### src/rtl/exu_muldiv_ysyx_23060136_if.sv
// Request/response bundle between the EXU issue logic and the iterative
// RV32M unit. The master drives requests and out_ready; the unit is the slave.
interface exu_muldiv_ysyx_23060136_if #(
    parameter int XLEN  = 32,
    parameter int TAG_W = 5
);
    logic             in_valid;
    logic             in_ready;
    logic [2:0]       in_op;
    logic [XLEN-1:0]  in_rs1;
    logic [XLEN-1:0]  in_rs2;
    logic [TAG_W-1:0] in_tag;
    logic             out_valid;
    logic             out_ready;
    logic [XLEN-1:0]  out_result;
    logic [TAG_W-1:0] out_tag;

    modport master (
        output in_valid, in_op, in_rs1, in_rs2, in_tag, out_ready,
        input  in_ready, out_valid, out_result, out_tag
    );

    modport slave (
        input  in_valid, in_op, in_rs1, in_rs2, in_tag, out_ready,
        output in_ready, out_valid, out_result, out_tag
    );
endinterface

### src/rtl/exu_muldiv_ysyx_23060136.sv
// Iterative RV32M multiply/divide unit: radix-2, one step per clock.
// Multiply is shift-add over a 2*XLEN accumulator, divide is restoring
// shift-subtract; both work on magnitudes and fix the sign on the last step.
// Optional feature macro: MULDIV_EARLY_OUT_EN -- divide-by-zero, signed
// overflow and multiply-by-zero finish straight from IDLE with latency 1.
module exu_muldiv_ysyx_23060136 #(
    parameter int XLEN  = 32,
    parameter int TAG_W = 5
) (
    input  logic clk,
    input  logic rst,
    input  logic flush,
    output logic busy,
    exu_muldiv_ysyx_23060136_if.slave bus
);
    localparam int CNT_W = $clog2(XLEN);

    typedef enum logic [1:0] {IDLE, BUSY, DONE} state_t;

    state_t             state, state_nxt;
    logic [CNT_W-1:0]   cnt;
    logic [2:0]         op_q;
    logic [TAG_W-1:0]   tag_q;
    logic [XLEN-1:0]    a_q;        // |rs2|: multiplicand or divisor
    logic [2*XLEN-1:0]  acc;        // hi: partial product / remainder, lo: |rs1| / quotient
    logic               neg1, neg2; // effective operand signs
    logic               bzero;
    logic [XLEN-1:0]    result_q;
    logic [TAG_W-1:0]   otag_q;

    // ---------------- request decode ----------------
    logic            in_div, sgn1, sgn2, n1, n2, accept, early;
    logic [XLEN-1:0] m1, m2, early_res;

    assign in_div = bus.in_op[2];
    assign sgn1   = in_div ? !bus.in_op[0] : (bus.in_op == 3'd1 || bus.in_op == 3'd2);
    assign sgn2   = in_div ? !bus.in_op[0] : (bus.in_op == 3'd1);
    assign n1     = sgn1 & bus.in_rs1[XLEN-1];
    assign n2     = sgn2 & bus.in_rs2[XLEN-1];
    assign m1     = n1 ? -bus.in_rs1 : bus.in_rs1;
    assign m2     = n2 ? -bus.in_rs2 : bus.in_rs2;
    assign accept = bus.in_valid & (state == IDLE) & !flush;

`ifdef MULDIV_EARLY_OUT_EN
    logic zero1, zero2, ovf;
    assign zero1 = (bus.in_rs1 == '0);
    assign zero2 = (bus.in_rs2 == '0);
    assign ovf   = in_div & !bus.in_op[0]
                 & (bus.in_rs1 == {1'b1, {(XLEN-1){1'b0}}}) & (&bus.in_rs2);
    assign early = in_div ? (zero2 | ovf) : (zero1 | zero2);

    // Special results: x/0 -> q=-1, r=x; overflow -> q=rs1, r=0; mul by 0 -> 0
    always_comb begin
        early_res = '0;
        if (in_div) begin
            if (zero2) early_res = bus.in_op[1] ? bus.in_rs1 : '1;
            else       early_res = bus.in_op[1] ? '0 : bus.in_rs1;
        end
    end
`else
    assign early     = 1'b0;
    assign early_res = '0;
`endif

    // ---------------- one iteration ----------------
    logic [XLEN-1:0]   hi, lo, quot, remv, q_mag, r_mag, final_res;
    logic [XLEN:0]     mul_sum, div_sh, div_diff;
    logic [2*XLEN-1:0] acc_step, prod_s;

    assign hi       = acc[2*XLEN-1:XLEN];
    assign lo       = acc[XLEN-1:0];
    assign mul_sum  = {1'b0, hi} + (lo[0] ? {1'b0, a_q} : '0);
    assign div_sh   = {hi, lo[XLEN-1]};
    assign div_diff = div_sh - {1'b0, a_q};

    // Step: shift-add for multiply, restore-on-borrow for divide
    always_comb begin
        acc_step = {mul_sum, lo[XLEN-1:1]};
        if (op_q[2]) begin
            if (div_diff[XLEN]) acc_step = {div_sh[XLEN-1:0], lo[XLEN-2:0], 1'b0};
            else                acc_step = {div_diff[XLEN-1:0], lo[XLEN-2:0], 1'b1};
        end
    end

    // Sign correction of the completed step; divisor 0 forces an all-ones quotient
    assign prod_s = (neg1 ^ neg2) ? -acc_step : acc_step;
    assign q_mag  = acc_step[XLEN-1:0];
    assign r_mag  = acc_step[2*XLEN-1:XLEN];
    assign quot   = bzero ? '1 : ((neg1 ^ neg2) ? -q_mag : q_mag);
    assign remv   = neg1 ? -r_mag : r_mag;

    // Select the architectural result for the latched op
    always_comb begin
        final_res = remv;
        case (op_q)
            3'd0:             final_res = prod_s[XLEN-1:0];
            3'd1, 3'd2, 3'd3: final_res = prod_s[2*XLEN-1:XLEN];
            3'd4, 3'd5:       final_res = quot;
            default:          final_res = remv;
        endcase
    end

    // ---------------- FSM ----------------
    // State register
    always_ff @(posedge clk or posedge rst) begin
        if (rst) state <= IDLE;
        else     state <= state_nxt;
    end

    // Next state; flush wins over everything including a pending result
    always_comb begin
        state_nxt = state;
        case (state)
            IDLE: if (accept) state_nxt = early ? DONE : BUSY;
            BUSY: if (cnt == CNT_W'(XLEN-1)) state_nxt = DONE;
            DONE: if (bus.out_ready) state_nxt = IDLE;
            default: state_nxt = IDLE;
        endcase
        if (flush) state_nxt = IDLE;
    end

    // Datapath: latch operands on accept, iterate in BUSY, publish on the last step
    always_ff @(posedge clk or posedge rst) begin
        if (rst) begin
            cnt      <= '0;
            op_q     <= '0;
            tag_q    <= '0;
            a_q      <= '0;
            acc      <= '0;
            neg1     <= 1'b0;
            neg2     <= 1'b0;
            bzero    <= 1'b0;
            result_q <= '0;
            otag_q   <= '0;
        end else if (!flush) begin
            if (accept) begin
                cnt   <= '0;
                op_q  <= bus.in_op;
                tag_q <= bus.in_tag;
                a_q   <= m2;
                acc   <= {{XLEN{1'b0}}, m1};
                neg1  <= n1;
                neg2  <= n2;
                bzero <= (bus.in_rs2 == '0);
                if (early) begin
                    result_q <= early_res;
                    otag_q   <= bus.in_tag;
                end
            end else if (state == BUSY) begin
                acc <= acc_step;
                cnt <= cnt + 1'b1;
                if (cnt == CNT_W'(XLEN-1)) begin
                    result_q <= final_res;
                    otag_q   <= tag_q;
                end
            end
        end
    end

    assign bus.in_ready   = (state == IDLE);
    assign bus.out_valid  = (state == DONE);
    assign bus.out_result = result_q;
    assign bus.out_tag    = otag_q;
    assign busy           = (state != IDLE);
endmodule

### src/flat_wrapper.sv
// flat-port wrapper written by rule: the top's interface ports become plain ports
module exu_muldiv_ysyx_23060136_flat 
#(
    parameter int XLEN  = 32,
    parameter int TAG_W = 5
)
  (clk, rst, flush, busy, bus_in_valid, bus_in_op, bus_in_rs1, bus_in_rs2, bus_in_tag, bus_out_ready, bus_in_ready, bus_out_valid, bus_out_result, bus_out_tag);
  exu_muldiv_ysyx_23060136_if #(.XLEN(XLEN), .TAG_W(TAG_W)) bus_i ();
  input  logic clk;
  input  logic rst;
  input  logic flush;
  output logic busy;
  input wire logic [$bits(bus_i.in_valid)-1:0] bus_in_valid;
  input wire logic [$bits(bus_i.in_op)-1:0] bus_in_op;
  input wire logic [$bits(bus_i.in_rs1)-1:0] bus_in_rs1;
  input wire logic [$bits(bus_i.in_rs2)-1:0] bus_in_rs2;
  input wire logic [$bits(bus_i.in_tag)-1:0] bus_in_tag;
  input wire logic [$bits(bus_i.out_ready)-1:0] bus_out_ready;
  output wire logic [$bits(bus_i.in_ready)-1:0] bus_in_ready;
  output wire logic [$bits(bus_i.out_valid)-1:0] bus_out_valid;
  output wire logic [$bits(bus_i.out_result)-1:0] bus_out_result;
  output wire logic [$bits(bus_i.out_tag)-1:0] bus_out_tag;
  assign bus_i.in_valid = bus_in_valid;
  assign bus_i.in_op = bus_in_op;
  assign bus_i.in_rs1 = bus_in_rs1;
  assign bus_i.in_rs2 = bus_in_rs2;
  assign bus_i.in_tag = bus_in_tag;
  assign bus_i.out_ready = bus_out_ready;
  assign bus_in_ready = bus_i.in_ready;
  assign bus_out_valid = bus_i.out_valid;
  assign bus_out_result = bus_i.out_result;
  assign bus_out_tag = bus_i.out_tag;
  exu_muldiv_ysyx_23060136 #(.XLEN(XLEN), .TAG_W(TAG_W)) u_core (.clk(clk), .rst(rst), .flush(flush), .busy(busy), .bus(bus_i));
endmodule
### config.mk
export PLATFORM = asap7
export DESIGN_NAME = exu_muldiv_ysyx_23060136_flat
export DESIGN_NICKNAME = d
export VERILOG_FILES = /design/src/rtl/exu_muldiv_ysyx_23060136_if.sv /design/src/rtl/exu_muldiv_ysyx_23060136.sv /design/src/flat_wrapper.sv
export SDC_FILE = /design/constraint.sdc
export NUM_CORES = 1
export LEC_CHECK = 0
export BUFFER_PORTS_ARGS = -buffer_cell BUFx2_ASAP7_75t_R
export CAP_MARGIN = 0
export CORE_MARGIN = 1
export CORE_UTILIZATION = 60
export CORNER = WC
export CTS_BUF_LIST = BUFx4_ASAP7_75t_R BUFx8_ASAP7_75t_R
export DETAILED_ROUTE_END_ITERATION = 10
export PLACE_DENSITY = 0.8
export SKIP_CTS_REPAIR_TIMING = 1
export SLEW_MARGIN = 15
export SYNTH_ARGS = -nofsm -noshare
export SYNTH_HDL_FRONTEND = slang
export SYNTH_SLANG_ARGS = --single-unit
export TNS_END_PERCENT = 1
### constraint.sdc
# times in ps, capacitances in fF
create_clock -name clk -period 2840 [get_ports clk]
set_input_delay 284 -clock clk [delete_from_list [all_inputs] [get_ports clk]]
set_output_delay 284 -clock clk [all_outputs]
set_load 1 [all_outputs]
# Word level (Yosys, flattened, before mapping)

Cells that the tools add are included.

Input port bits: 77
Register bits: 151

Muxes and demuxes: 27
Bitwise logic cells: 7
Reductions and logical operators: 14
Eq/ne operators: 13
Add/sub/neg operators: 8

Operators with widths:

| operator            | number |
|---|---|
| $mux 64             | 5 |
| $mux 32             | 9 |
| $neg 32->32         | 4 |
| $pmux 32 s3         | 1 |
| $neg 64->64         | 1 |
| $add 32x33->33      | 1 |
| $sub 33x32->33      | 1 |
| $logic_not 32->1    | 1 |
| $mux 5              | 5 |
| $eq 3x2->1 const B  | 3 |
| $mux 2              | 4 |
| $eq 3x1->1 const B  | 2 |
| $eq 3x3->1 const B  | 2 |
| $ne 3x2->1 const B  | 2 |
| $pmux 2 s3          | 1 |
| $add 5x1->5 const B | 1 |
| $eq 5x5->1 const B  | 1 |
| $and 1x1->1         | 4 |
| $reduce_and 2->1    | 2 |
| $reduce_and 4->1    | 1 |
| $reduce_bool 2->1   | 2 |
| $logic_not 3->1     | 1 |
| $ne 3x3->1 const B  | 1 |
| $reduce_and 3->1    | 1 |
| other kinds (10)    | 13 |

# Longest topological paths before layout

Gate-level depths: netlist (run 1).

Depth in word-level cells: 10
Gate-level depth with buffers: 25
Gate-level depth less buffers: 17

# Least setup slack after synthesis (run 1)

No wires, ideal clock.

Path type: flip-flop to flip-flop
Start: reg u_core.acc[0]
End: reg u_core.result_q[28], in the netlist u_core.bus.out_result[28]
Arrival: 1,235.8 ps
Stages on the path, launching flop included: 25
Required time: 2,805.9 ps
Setup time: 34.1 ps
Slack: 1,570.1 ps
Cell sequence: DFFASRHQNx1 BUFx2 BUFx2 BUFx2 BUFx2 BUFx2 BUFx2 OR2x2 FAx1 INVx1 OR4x1 OA21x2 AO21x1 AO21x1 AND2x2 NAND3x1 AND5x1 AND3x1 AND3x1 AND3x1 BUFx2 AND5x1 OA211x2 OR5x1 OA21x2

Word-level cells in the longest chain between the ends: 9
Elaborated cells between the ends (all ways): 15
Those cells by class: 4 x add/sub; 11 x mux

Ends and longest elaborated chain:

| what                                             | line                                                           | text |
|---|---|---|
| start: declaration                               | exu_muldiv_ysyx_23060136.sv:25                                 | `logic [2*XLEN-1:0] acc;` |
| start signal: assignment                         | exu_muldiv_ysyx_23060136.sv:141                                | `acc <= {{XLEN{1'b0}}, m1};` |
| start signal: assignment                         | exu_muldiv_ysyx_23060136.sv:150                                | `acc <= acc_step;` |
| $mux 32 / $mux 64 (equally long branches)        | exu_muldiv_ysyx_23060136.sv:72, exu_muldiv_ysyx_23060136.sv:80 |  |
| $add 32x33->33 / $mux 64 (equally long branches) | exu_muldiv_ysyx_23060136.sv:72, exu_muldiv_ysyx_23060136.sv:79 |  |
| $mux 64 *                                        | exu_muldiv_ysyx_23060136.sv:79                                 | `if (op_q[2]) begin` |
| $neg 64->64 (tied with other cells)              | exu_muldiv_ysyx_23060136.sv:86                                 | `assign prod_s = (neg1 ^ neg2) ? -acc_step : acc_step;` |
| $mux 64 (tied with other cells)                  | exu_muldiv_ysyx_23060136.sv:86                                 |  |
| $pmux 32 s3 *                                    | exu_muldiv_ysyx_23060136.sv:95                                 | `case (op_q)` |
| $mux 32 *                                        | exu_muldiv_ysyx_23060136.sv:152                                | `if (cnt == CNT_W'(XLEN-1)) begin` |
| $mux 32 *                                        | exu_muldiv_ysyx_23060136.sv:149                                | `end else if (state == BUSY) begin` |
| $mux 32 *                                        | exu_muldiv_ysyx_23060136.sv:136                                | `if (accept) begin` |
| end signal: assignment                           | exu_muldiv_ysyx_23060136.sv:146                                | `result_q <= early_res;` |
| end signal: assignment                           | exu_muldiv_ysyx_23060136.sv:153                                | `result_q <= final_res;` |
| end: declaration                                 | exu_muldiv_ysyx_23060136.sv:28                                 | `logic [XLEN-1:0] result_q;` |

Every way passes the cells marked *; elsewhere a longest branch is shown, timed or not. The select of a mux whose other input is x is not followed.
A chain may end at the register's enable or synchronous reset.

# Worst setup path after layout (run 1)

Start: reg u_core.a_q[0]
End: reg u_core.result_q[28], in the netlist u_core.bus.out_result[28]

Word-level cells in the longest chain between the ends: 10
Elaborated cells between the ends (all ways): 16
Those cells by class: 5 x add/sub; 11 x mux

Ends and longest elaborated chain:

| what                     | line                            | text |
|---|---|---|
| start: declaration       | exu_muldiv_ysyx_23060136.sv:24  | `logic [XLEN-1:0] a_q;` |
| start signal: assignment | exu_muldiv_ysyx_23060136.sv:140 | `a_q <= m2;` |
| $sub 33x32->33           | exu_muldiv_ysyx_23060136.sv:74  | `assign div_diff = div_sh - {1'b0, a_q};` |
| $mux 64                  | exu_muldiv_ysyx_23060136.sv:80  | `if (div_diff[XLEN]) acc_step = {div_sh[XLEN-1:0], lo[XLEN-2:0], 1'b0};` |
| $mux 64 *                | exu_muldiv_ysyx_23060136.sv:79  |  |
| $neg 32->32              | exu_muldiv_ysyx_23060136.sv:89  | `assign quot = bzero ? '1 : ((neg1 ^ neg2) ? -q_mag : q_mag);` |
| $mux 32 (2 in a row)     | exu_muldiv_ysyx_23060136.sv:89  |  |
| $pmux 32 s3 *            | exu_muldiv_ysyx_23060136.sv:95  |  |
| $mux 32 *                | exu_muldiv_ysyx_23060136.sv:152 |  |
| $mux 32 *                | exu_muldiv_ysyx_23060136.sv:149 |  |
| $mux 32 *                | exu_muldiv_ysyx_23060136.sv:136 |  |

Marks and branches as above.

==> metrics.txt, run 1 <==
result of the run=finished, final reports clean; Top Layer Used=M5; sequential share of power=between 15 and 20%; internal power=between 200 and 300 uW; Hold Path Stages=1; Die H=around 24 um; CTS buffer count=17; Net Sw Frac=about 46%; Final setup violation count=0; Final Hold Vio Count=0; total of warnings raised by yosys=1; Leak=roughly 3100 nW; DRC marker count from the first detailed-route iteration=~810; Seq/Total Area, Yosys=about a fifth; Die X-Extent=~24 um; most common cell after layout, fill and taps aside=AO21x1; first-pass GRT wire length=between 10000 and 15000 um; Core Rows=roughly 80; per-cell routed wire length=2.693 um; Final Cycle Share=46.40%; via density per instance=slightly below 9; pwr dens=about 1700 nW/um^2; CTS tree=done; Antenna Nets Post-Route=0; GP Congestion=roughly 0.65; worst-margin pin slew=~270 ps; final clock skew=about 6.8 ps; Initial Utilization=60.74%; Worst Path Required=between 2000 and 3000 ps; fin nets=~2500; min cycle time layout=roughly 1300 ps; critical-path cell list=INVx1, AND2x2, FAx1, MAJx2, MAJx2, AO21x1, AOI221x1, OR3x1, AND3x1, OA21x2, AO221x1, AND4x1, AND3x1, AND5x1, OA211x2, OR5x1, OA21x2; setup repair after global routing missed its margin=no; most frequent cells in the layout=AO21x1 (200), AND2x2 (193), XNOR2x2 (186); Global Route Usage Sum=between 10 and 15%; worst vdd ir=between 0.7 and 0.8 mV; ys async rst share=100.0%; Fill cells=approximately 2500; via count=approximately 22000; Yosys reg bits=151; top_reg_cell synth=DFFASRHQNx1; Arr. time, crit path=approximately 1400 ps; grt ovf=0; WL final=between 6000 and 7000 um; ant diodes=0; dpl ws=around 1500 ps; cell chosen for the clock root=BUFx8; post-synthesis cell type count=42; Mapped Cells=~2200; die area=around 550 um^2; CP max stage cell=AND3x1; Synth Area per Inst=about 0.12 um^2; clock power share=8.2%; synthesized area=278.5 um^2; Max-Cap Viols=0; Crit Path Category=flop to flop; placed insts=~2500; clk buf depth=2; Max Slew Vio Count=0; CP Launch Type=flop; P&R area growth vs syn=5.000%; M4 WL post-DR=between 900 and 1000 um; share of layout cells above drive strength 1=about 43%; Clock H-tree levels=4; Combinational Power Share=~74%; Post-DP HPWL=5310 um; port buffer count=116; Psw=roughly 230 uW; Core Region=458.4 um^2; io pins=about 120; Fin Setup TNS=0 ps; largest net degree at the start of global routing=93; worst reg2reg path depth=17; Non-Filler Instances=2547; vias in the first global route=between 15000 and 20000; crit path max fanout=16; Fmax=roughly 760 MHz; worst hold path class=flop to flop; overall power=between 400 and 500 uW; M2 WL=between 2000 and 2500 um; Worst Setup End Kind=flop; Detailed Routing Iterations Pass 1=4; later-pin clock latency in the skew report=103 ps; Max stage delay on crit path=146 ps; Worst-path clk slew=roughly 26 ps; headroom to the max-slew limit=between 15 and 20%; Worst Slack Setup Final=about 1500 ps; M3 Wirelength=around 3400 um; post-detailed-route DRC marker count=0; clock sinks=between 150 and 200; hold_ws=84.33 ps
[power groups by stage]
| stage | clock network (mW) | registers, mW | logic [mW] |
|---|---|---|---|
| after global routing | 0.0425 | 0.0921 | 0.375 |
| after detailed placement | 0 | 0.0911 | 0.358 |
| after floorplan | 0 | 0.0678 | 0.343 |
| after CTS | 0.0407 | 0.0901 | 0.359 |
| after global placement | 0 | 0.0905 | 0.354 |
| final | 0.0406 | 0.0909 | 0.364 |
[metrics by stage]
stage / instance area [um^2] / util, %
finish: 292.4 / 63.78
global route: 292.4 / 63.78
CTS: 292.1 / 63.71
detailed placement: 287.2 / 62.65
global placement: 287.2 / 62.65
floorplan: 285.0 / -
[final timing paths]
path,startpoint,slack (ps),endpoint
setup / recovery,u_core.a_q[0],1522,u_core.bus.out_result[28]
hold / removal,u_core.bus.out_result[21],84,u_core.bus.out_result[21]
setup reg to reg,u_core.a_q[0],1522,u_core.bus.out_result[28]
hold reg to reg,u_core.bus.out_result[21],84,u_core.bus.out_result[21]
max in group asynchronous,rst,2421,u_core.a_q[8]
min in group asynchronous,rst,208,u_core.tag_q[1]
[cell families after synthesis]
| family | synth area share (%) |
|---|---|
| compound gates | 29.84 |
| xor+xnor | 15.20 |
| fa+ha+maj | 1.607 |
| buf+inv | 6.461 |
| flops | 20.56 |
| other cells | 0.01571 |
| simple gates | 26.31 |
[worst max-delay path, delay by kind of cell (launching register included)]
kind                       cells  cell delay (ps)
AOI/OAI and AO/OA              6              344
adders and majority gates      3              143
buffers and inverters          1               46
DFF                            1              115
and+or+nand+nor                7              629
[registers in the layout, summed over array words and instances (netlist names)]
register and flops:
u_core.acc 64, u_core.a_q 32, u_core.bus.out_result 32, u_core.bus.out_tag 5, u_core.cnt 5, u_core.tag_q 5, u_core.op_q 3, u_core.state 2
u_core.bzero 1, u_core.neg1 1, u_core.neg2 1
[layout make-up]
cell class	instances	area [um^2]	area share (%)
repair buffers	137	10.56	3.610
tie cells	151	6.605	2.259
flip-flops and latches	151	57.24	19.58
inverters	120	5.336	1.825
clock buffers	19	3.251	1.112
well taps	158	4.607	1.576
clock inverters	13	1.604	0.5485
multi-input cells	1798	203.2	69.49
[cell usage after synthesis (13+ instances only)]
cell / number / area, um^2
AO32x1: 24 / 2.799
AND3x1: 106 / 9.273
AOI21x1: 60 / 6.998
AND4x1: 50 / 5.103
AND5x1: 22 / 2.566
OA211x2: 67 / 7.815
OR5x1: 13 / 1.516
NAND2x1: 123 / 10.76
NOR2x1: 75 / 6.561
AO21x1: 200 / 17.50
DFFASRHQNx1: 151 / 57.24
BUFx2: 171 / 12.47
INVx1: 119 / 5.205
MAJx2: 31 / 4.068
OAI22x1: 44 / 6.415
OR3x1: 80 / 6.998
AO221x1: 38 / 5.540
XNOR2x2: 186 / 29.83
AO31x2: 19 / 4.432
OAI21x1: 36 / 4.199
OR4x1: 26 / 2.654
AO22x1: 14 / 1.837
AND2x2: 193 / 16.88
OR2x2: 83 / 7.261
OA21x2: 153 / 15.62
XOR2x2: 78 / 12.51
[metal layers]
| metal | vias up | track usage (%) |
|---|---|---|
| M1 | 8103 | - |
| M2 | 12180 | 35.44 |
| M3 | 1817 | 29.31 |
| M4 | 143 | 3.719 |
| M5 | 0 | 3.034 |
| M6 | 0 | 0 |
| M7 | - | 0 |
(Power assumes the default switching activity.)
==> inputs of run 2 (changes only) <==
--- a/config.mk
+++ b/config.mk
@@ -8,11 +8,11 @@
 export BUFFER_PORTS_ARGS = -buffer_cell BUFx2_ASAP7_75t_R
 export CAP_MARGIN = 0
 export CORE_MARGIN = 1
-export CORE_UTILIZATION = 60
+export CORE_UTILIZATION = 58
 export CORNER = WC
 export CTS_BUF_LIST = BUFx4_ASAP7_75t_R BUFx8_ASAP7_75t_R
 export DETAILED_ROUTE_END_ITERATION = 10
-export PLACE_DENSITY = 0.8
+export PLACE_DENSITY = 0.81
 export SKIP_CTS_REPAIR_TIMING = 1
 export SLEW_MARGIN = 15
 export SYNTH_ARGS = -nofsm -noshare
==> constraint.sdc (replaced) <==
# times in ps, capacitances in fF
create_clock -name clk -period 1210 [get_ports clk]
set_input_delay 121 -clock clk [delete_from_list [all_inputs] [get_ports clk]]
set_output_delay 121 -clock clk [all_outputs]
set_load 1 [all_outputs]
==> metrics.txt, run 2 (synthesis results as in run 1) <==
result of the run=finished, final reports clean; CTS tree=done; vias in the first global route=~20000; Die H=approximately 24 um; via density per instance=between 8 and 9; worst vdd ir=about 2.1 mV; Detailed Routing Iterations Pass 1=5; cell chosen for the clock root=BUFx8; clk buf depth=2; CP Launch Type=flop; Final Cycle Share=a little over nine tenths; share of layout cells above drive strength 1=43.59%; Core Region=472.4 um^2; Leak=approximately 3200 nW; worst-margin pin slew=258.6 ps; fin nets=between 2000 and 2500; most common cell after layout, fill and taps aside=AO21x1; port buffer count=116; internal power=~630 uW; worst reg2reg path depth=18; Worst R2R Start=u_core.a_q[0]; max reg flops=between 60 and 70; later-pin clock latency in the skew report=about 100 ps; CTS buffer count=17; post-detailed-route DRC marker count=0; Net Sw Frac=approximately 46%; Final setup violation count=0; Initial Utilization=between 50% and 60%; M3 Wirelength=roughly 3400 um; worst hold path class=primary input to flop; Global Route Usage Sum=between 10% and 20%; Fmax=between 800 and 900 MHz; first-pass GRT wire length=between 10000 and 15000 um; M4 WL post-DR=roughly 990 um; grt ovf=0; most frequent cells in the layout=AO21x1 (200), AND2x2 (193), XNOR2x2 (186); Psw=approximately 540 uW; Combinational Power Share=between 70% and 80%; Worst Setup End Kind=flop; setup repair after global routing missed its margin=no; Worst Path Required=1278 ps; WL final=about 7000 um; die area=571.7 um^2; Top Layer Used=M6; headroom to the max-slew limit=19.19%; Post-DP HPWL=5443 um; Die X-Extent=around 24 um; M2 WL=approximately 2300 um; Arr. time, crit path=around 1200 ps; io pins=117; clock sinks=151; Max-Cap Viols=0; largest net degree at the start of global routing=65; R2R Setup Slk=42 ps; Hold EP=u_core.tag_q[4]; min cycle time layout=1168 ps; Clock H-tree levels=4; pwr dens=3951 nW/um^2; Max Slew Vio Count=0; sequential share of power=16.7%; Largest Register=u_core.acc; crit path max fanout=16; GP Congestion=~0.65; Core Rows=80; HP Start=bus_in_tag[4]; Final Hold Vio Count=0; DRC marker count from the first detailed-route iteration=between 600 and 700; per-cell routed wire length=2.647 um; Hold Path Stages=2; Worst R2R End=u_core.bus.out_result[28]; clock power share=between 7 and 8%; overall power=1.165 mW; final clock skew=around 7.6 ps; Crit Path Category=flop to flop; ant diodes=0; Fin Setup TNS=0 ps; Worst-path clk slew=around 26 ps; via count=~22000; CP Launch Point=u_core.a_q[0]; P&R area growth vs syn=5.922%; Fill cells=2502; Antenna Nets Post-Route=0
run 2: cell type report:
cell class / count / area [um^2] / area share [%]
tap: 160 / 4.666 / 1.582
tie: 151 / 6.605 / 2.239
inverter: 120 / 5.336 / 1.809
multi-input combinational: 1798 / 203.2 / 68.89
clock inverter: 10 / 1.312 / 0.4449
timing repair buffer: 178 / 13.34 / 4.523
sequential: 151 / 57.24 / 19.41
clock buffer: 19 / 3.251 / 1.102
run 2: critical path, cell delays in order (launching register included):
cell,delay (ps)
DFFASRHQNx1,116
INVx1,48
AND2x2,48
FAx1,37
MAJx2,57
MAJx2,49
AO21x1,43
AOI221x1,65
OR3x1,52
AO21x1,65
BUFx3,68
AND2x2,49
OA211x2,69
AND5x1,87
AND3x1,85
AND5x1,84
OA211x2,46
OR5x1,32
OA21x2,32
run 2: stage by stage:
| step | setup slack, ps | utilization (%) | std cells | hold slack, ps | instance area [um^2] |
|---|---|---|---|---|---|
| final | 41.74 | 62.44 | 2587 | 55.04 | 295.0 |
| after global routing | 15.65 | 62.44 | 2587 | 46.53 | 295.0 |
| after CTS | 62.51 | 62.44 | 2587 | 49.67 | 295.0 |
| after detailed placement | 66.03 | 61.47 | 2558 | 85.55 | 290.4 |
| after global placement | 91.07 | 61.47 | 2558 | 84.16 | 290.4 |
| after floorplan | 4.877 | - | 2394 | 78.27 | 285.2 |
run 2: power by group through the flow:
| stage | logic [mW] | registers [mW] | clock network (mW) |
|---|---|---|---|
| 3_5_place_dp | 0.864 | 0.196 | 0 |
| 5_1_grt | 0.905 | 0.197 | 0.0957 |
| 3_3_place_gp | 0.856 | 0.195 | 0 |
| 2_1_floorplan | 0.802 | 0.159 | 0 |
| 6_report | 0.880 | 0.195 | 0.0907 |
| 4_1_cts | 0.866 | 0.194 | 0.0913 |
run 2: metal layers:
| metal | vias up | track usage (%) |
|---|---|---|
| M4 | 149 | 4.417 |
| M1 | 8182 | - |
| M3 | 1801 | 29.00 |
| M7 | - | 0 |
| M2 | 12290 | 33.33 |
| M5 | 2 | 3.062 |
| M6 | 0 | 0 |
run 2: how the worst max path moves through the flow:
stage	depth (start not counted)	slack [ps]	end
floorplan	23	5	u_core.bus.out_result[29]
global placement	18	91	u_core.bus.out_result[28]
detailed placement	18	66	u_core.bus.out_result[28]
CTS	18	63	u_core.bus.out_result[28]
global route	18	16	u_core.bus.out_result[28]
finish	18	42	u_core.bus.out_result[28]
==> inputs of run 3 (changes only) <==
--- a/config.mk
+++ b/config.mk
@@ -7,6 +7,7 @@
 export LEC_CHECK = 0
 export BUFFER_PORTS_ARGS = -buffer_cell BUFx2_ASAP7_75t_R
 export CAP_MARGIN = 0
+export CORE_ASPECT_RATIO = 0.8
 export CORE_MARGIN = 1
 export CORE_UTILIZATION = 58
 export CORNER = WC
==> metrics.txt, run 3 (synthesis results as in run 1) <==
result of the run=finished, final reports clean; Antenna Nets Post-Route=0; Fill cells=between 2000 and 2500; Leak=about 3200 nW; setup repair after global routing missed its margin=no; Global Route Usage Sum=between 10% and 20%; Hold EP=u_core.tag_q[4]; M4 WL post-DR=around 1200 um; clk buf depth=2; most common cell after layout, fill and taps aside=AO21x1; Top delay family on crit path=simple AND/OR/NAND/NOR gates; share of layout cells above drive strength 1=between 40% and 50%; Fin Setup TNS=0 ps; GP Congestion=~0.66; crit path max fanout=12; Final Cycle Share=98.11%; final clock skew=~11 ps; clock power share=under 10%; overall power=about 1.2 mW; worst path buffer plus inverter count=3; CTS tree=done; via density per instance=between 8 and 9; per-cell routed wire length=around 2.7 um; Max stage delay on crit path=approximately 120 ps; worst vdd ir=around 1.5 mV; headroom to the max-slew limit=13.11%; internal power=~630 uW; max reg flops=64; Detailed Routing Iterations Pass 1=6; Largest Register=u_core.acc; hold_ws=slightly above 50 ps; HP Start=bus_in_tag[4]; Die X-Extent=26.50 um; vias in the first global route=between 15000 and 20000; critical-path cell list=INVx1, AND2x2, FAx1, MAJx2, MAJx2, AO21x1, AOI221x1, NOR3x1, BUFx2, OR5x1, OA211x2, NAND2x1, AND4x1, BUFx2, AND4x1, AO21x1, XNOR2x2, OA222x2, AOI21x1; CP max stage cell=DFFASRHQNx1; ant diodes=0; via count=between 20000 and 25000; io pins=roughly 120; Max Slew Vio Count=0; Psw=547.1 uW; grt ovf=0; Hold Path Stages=2; Worst Setup End Kind=flop; worst reg2reg path depth=19; cell chosen for the clock root=BUFx8; Worst R2R Start=u_core.a_q[0]; CP Launch Type=flop; DRC marker count from the first detailed-route iteration=around 760; pwr dens=3978 nW/um^2; port buffer count=116; Core Rows=72; Initial Utilization=between 50% and 60%; Net Sw Frac=between 40% and 50%; Clock H-tree levels=4; first-pass GRT wire length=roughly 11000 um; Combinational Power Share=75.4%; R2R Setup Slk=23 ps; Core Region=about 480 um^2; P&R area growth vs syn=6.671%; post-detailed-route DRC marker count=0; M3 Wirelength=~3300 um; Post-DP HPWL=5527 um; Worst-path clk slew=roughly 28 ps; WL final=just over 7000 um; Final Hold Vio Count=0; CTS buffer count=17; largest net degree at the start of global routing=72; worst-margin pin slew=~280 ps; Arr. time, crit path=approximately 1300 ps; Final setup violation count=0; Worst Path Required=1273 ps; die area=572.3 um^2; Worst R2R End=u_core.bus.out_result[22]; clock sinks=about 150; worst hold path class=primary input to flop; Crit Path Category=flop to flop; Max-Cap Viols=0; Fmax=842.3 MHz; Die H=about 22 um; min cycle time layout=about 1200 ps; fin nets=roughly 2500; sequential share of power=between 10% and 20%; later-pin clock latency in the skew report=roughly 100 ps; M2 WL=between 2000 and 3000 um; most frequent cells in the layout=AO21x1 (200), AND2x2 (193), XNOR2x2 (186)
-- run 3: per-stage QoR --
step	cell area [um^2]	util [%]	instances	worst slack, ps
final	297.0	62.46	2590	22.82
after global routing	297.0	62.46	2590	0.4561
after CTS	295.4	62.11	2583	41.35
after detailed placement	290.7	61.12	2551	53.14
after global placement	290.4	61.07	2549	76.51
after floorplan	285.2	-	2394	4.877
-- run 3: worst max-delay path by stage --
stage / from / end / slack (ps) / cells after the start
floorplan: u_core.acc[0] / u_core.bus.out_result[29] / 5 / 23
global placement: u_core.a_q[0] / u_core.bus.out_result[22] / 77 / 19
detailed placement: u_core.a_q[0] / u_core.bus.out_result[22] / 53 / 19
CTS: u_core.a_q[0] / u_core.bus.out_result[22] / 41 / 19
global route: u_core.a_q[0] / u_core.bus.out_result[22] / 0.5 / 19
finish: u_core.a_q[0] / u_core.bus.out_result[22] / 23 / 19
-- run 3: cell type report --
type | instances | area (um^2) | area share [%]
tie cells | 151 | 6.605 | 2.224
flip-flops and latches | 151 | 57.24 | 19.27
well taps | 144 | 4.199 | 1.414
clock buffers | 20 | 3.353 | 1.129
inverters | 120 | 5.336 | 1.796
repair buffers | 194 | 15.73 | 5.296
clock inverters | 12 | 1.371 | 0.4614
multi-input cells | 1798 | 203.2 | 68.41
-- run 3: power groups by stage --
stage          combinational, mW  clock [mW]  sequential [mW]
2_1_floorplan              0.802           0            0.159
3_3_place_gp               0.862           0            0.194
3_5_place_dp               0.871           0            0.195
4_1_cts                    0.874      0.0972            0.193
5_1_grt                    0.915       0.102            0.196
6_report                   0.890      0.0973            0.194
-- run 3: per-layer routing --
layer	global-route usage, %	part of all wire (%)
M2	36.35	35
M3	28.02	46
M4	5.282	16
M5	2.185	1.8
M6	0	0.056
M7	0	0
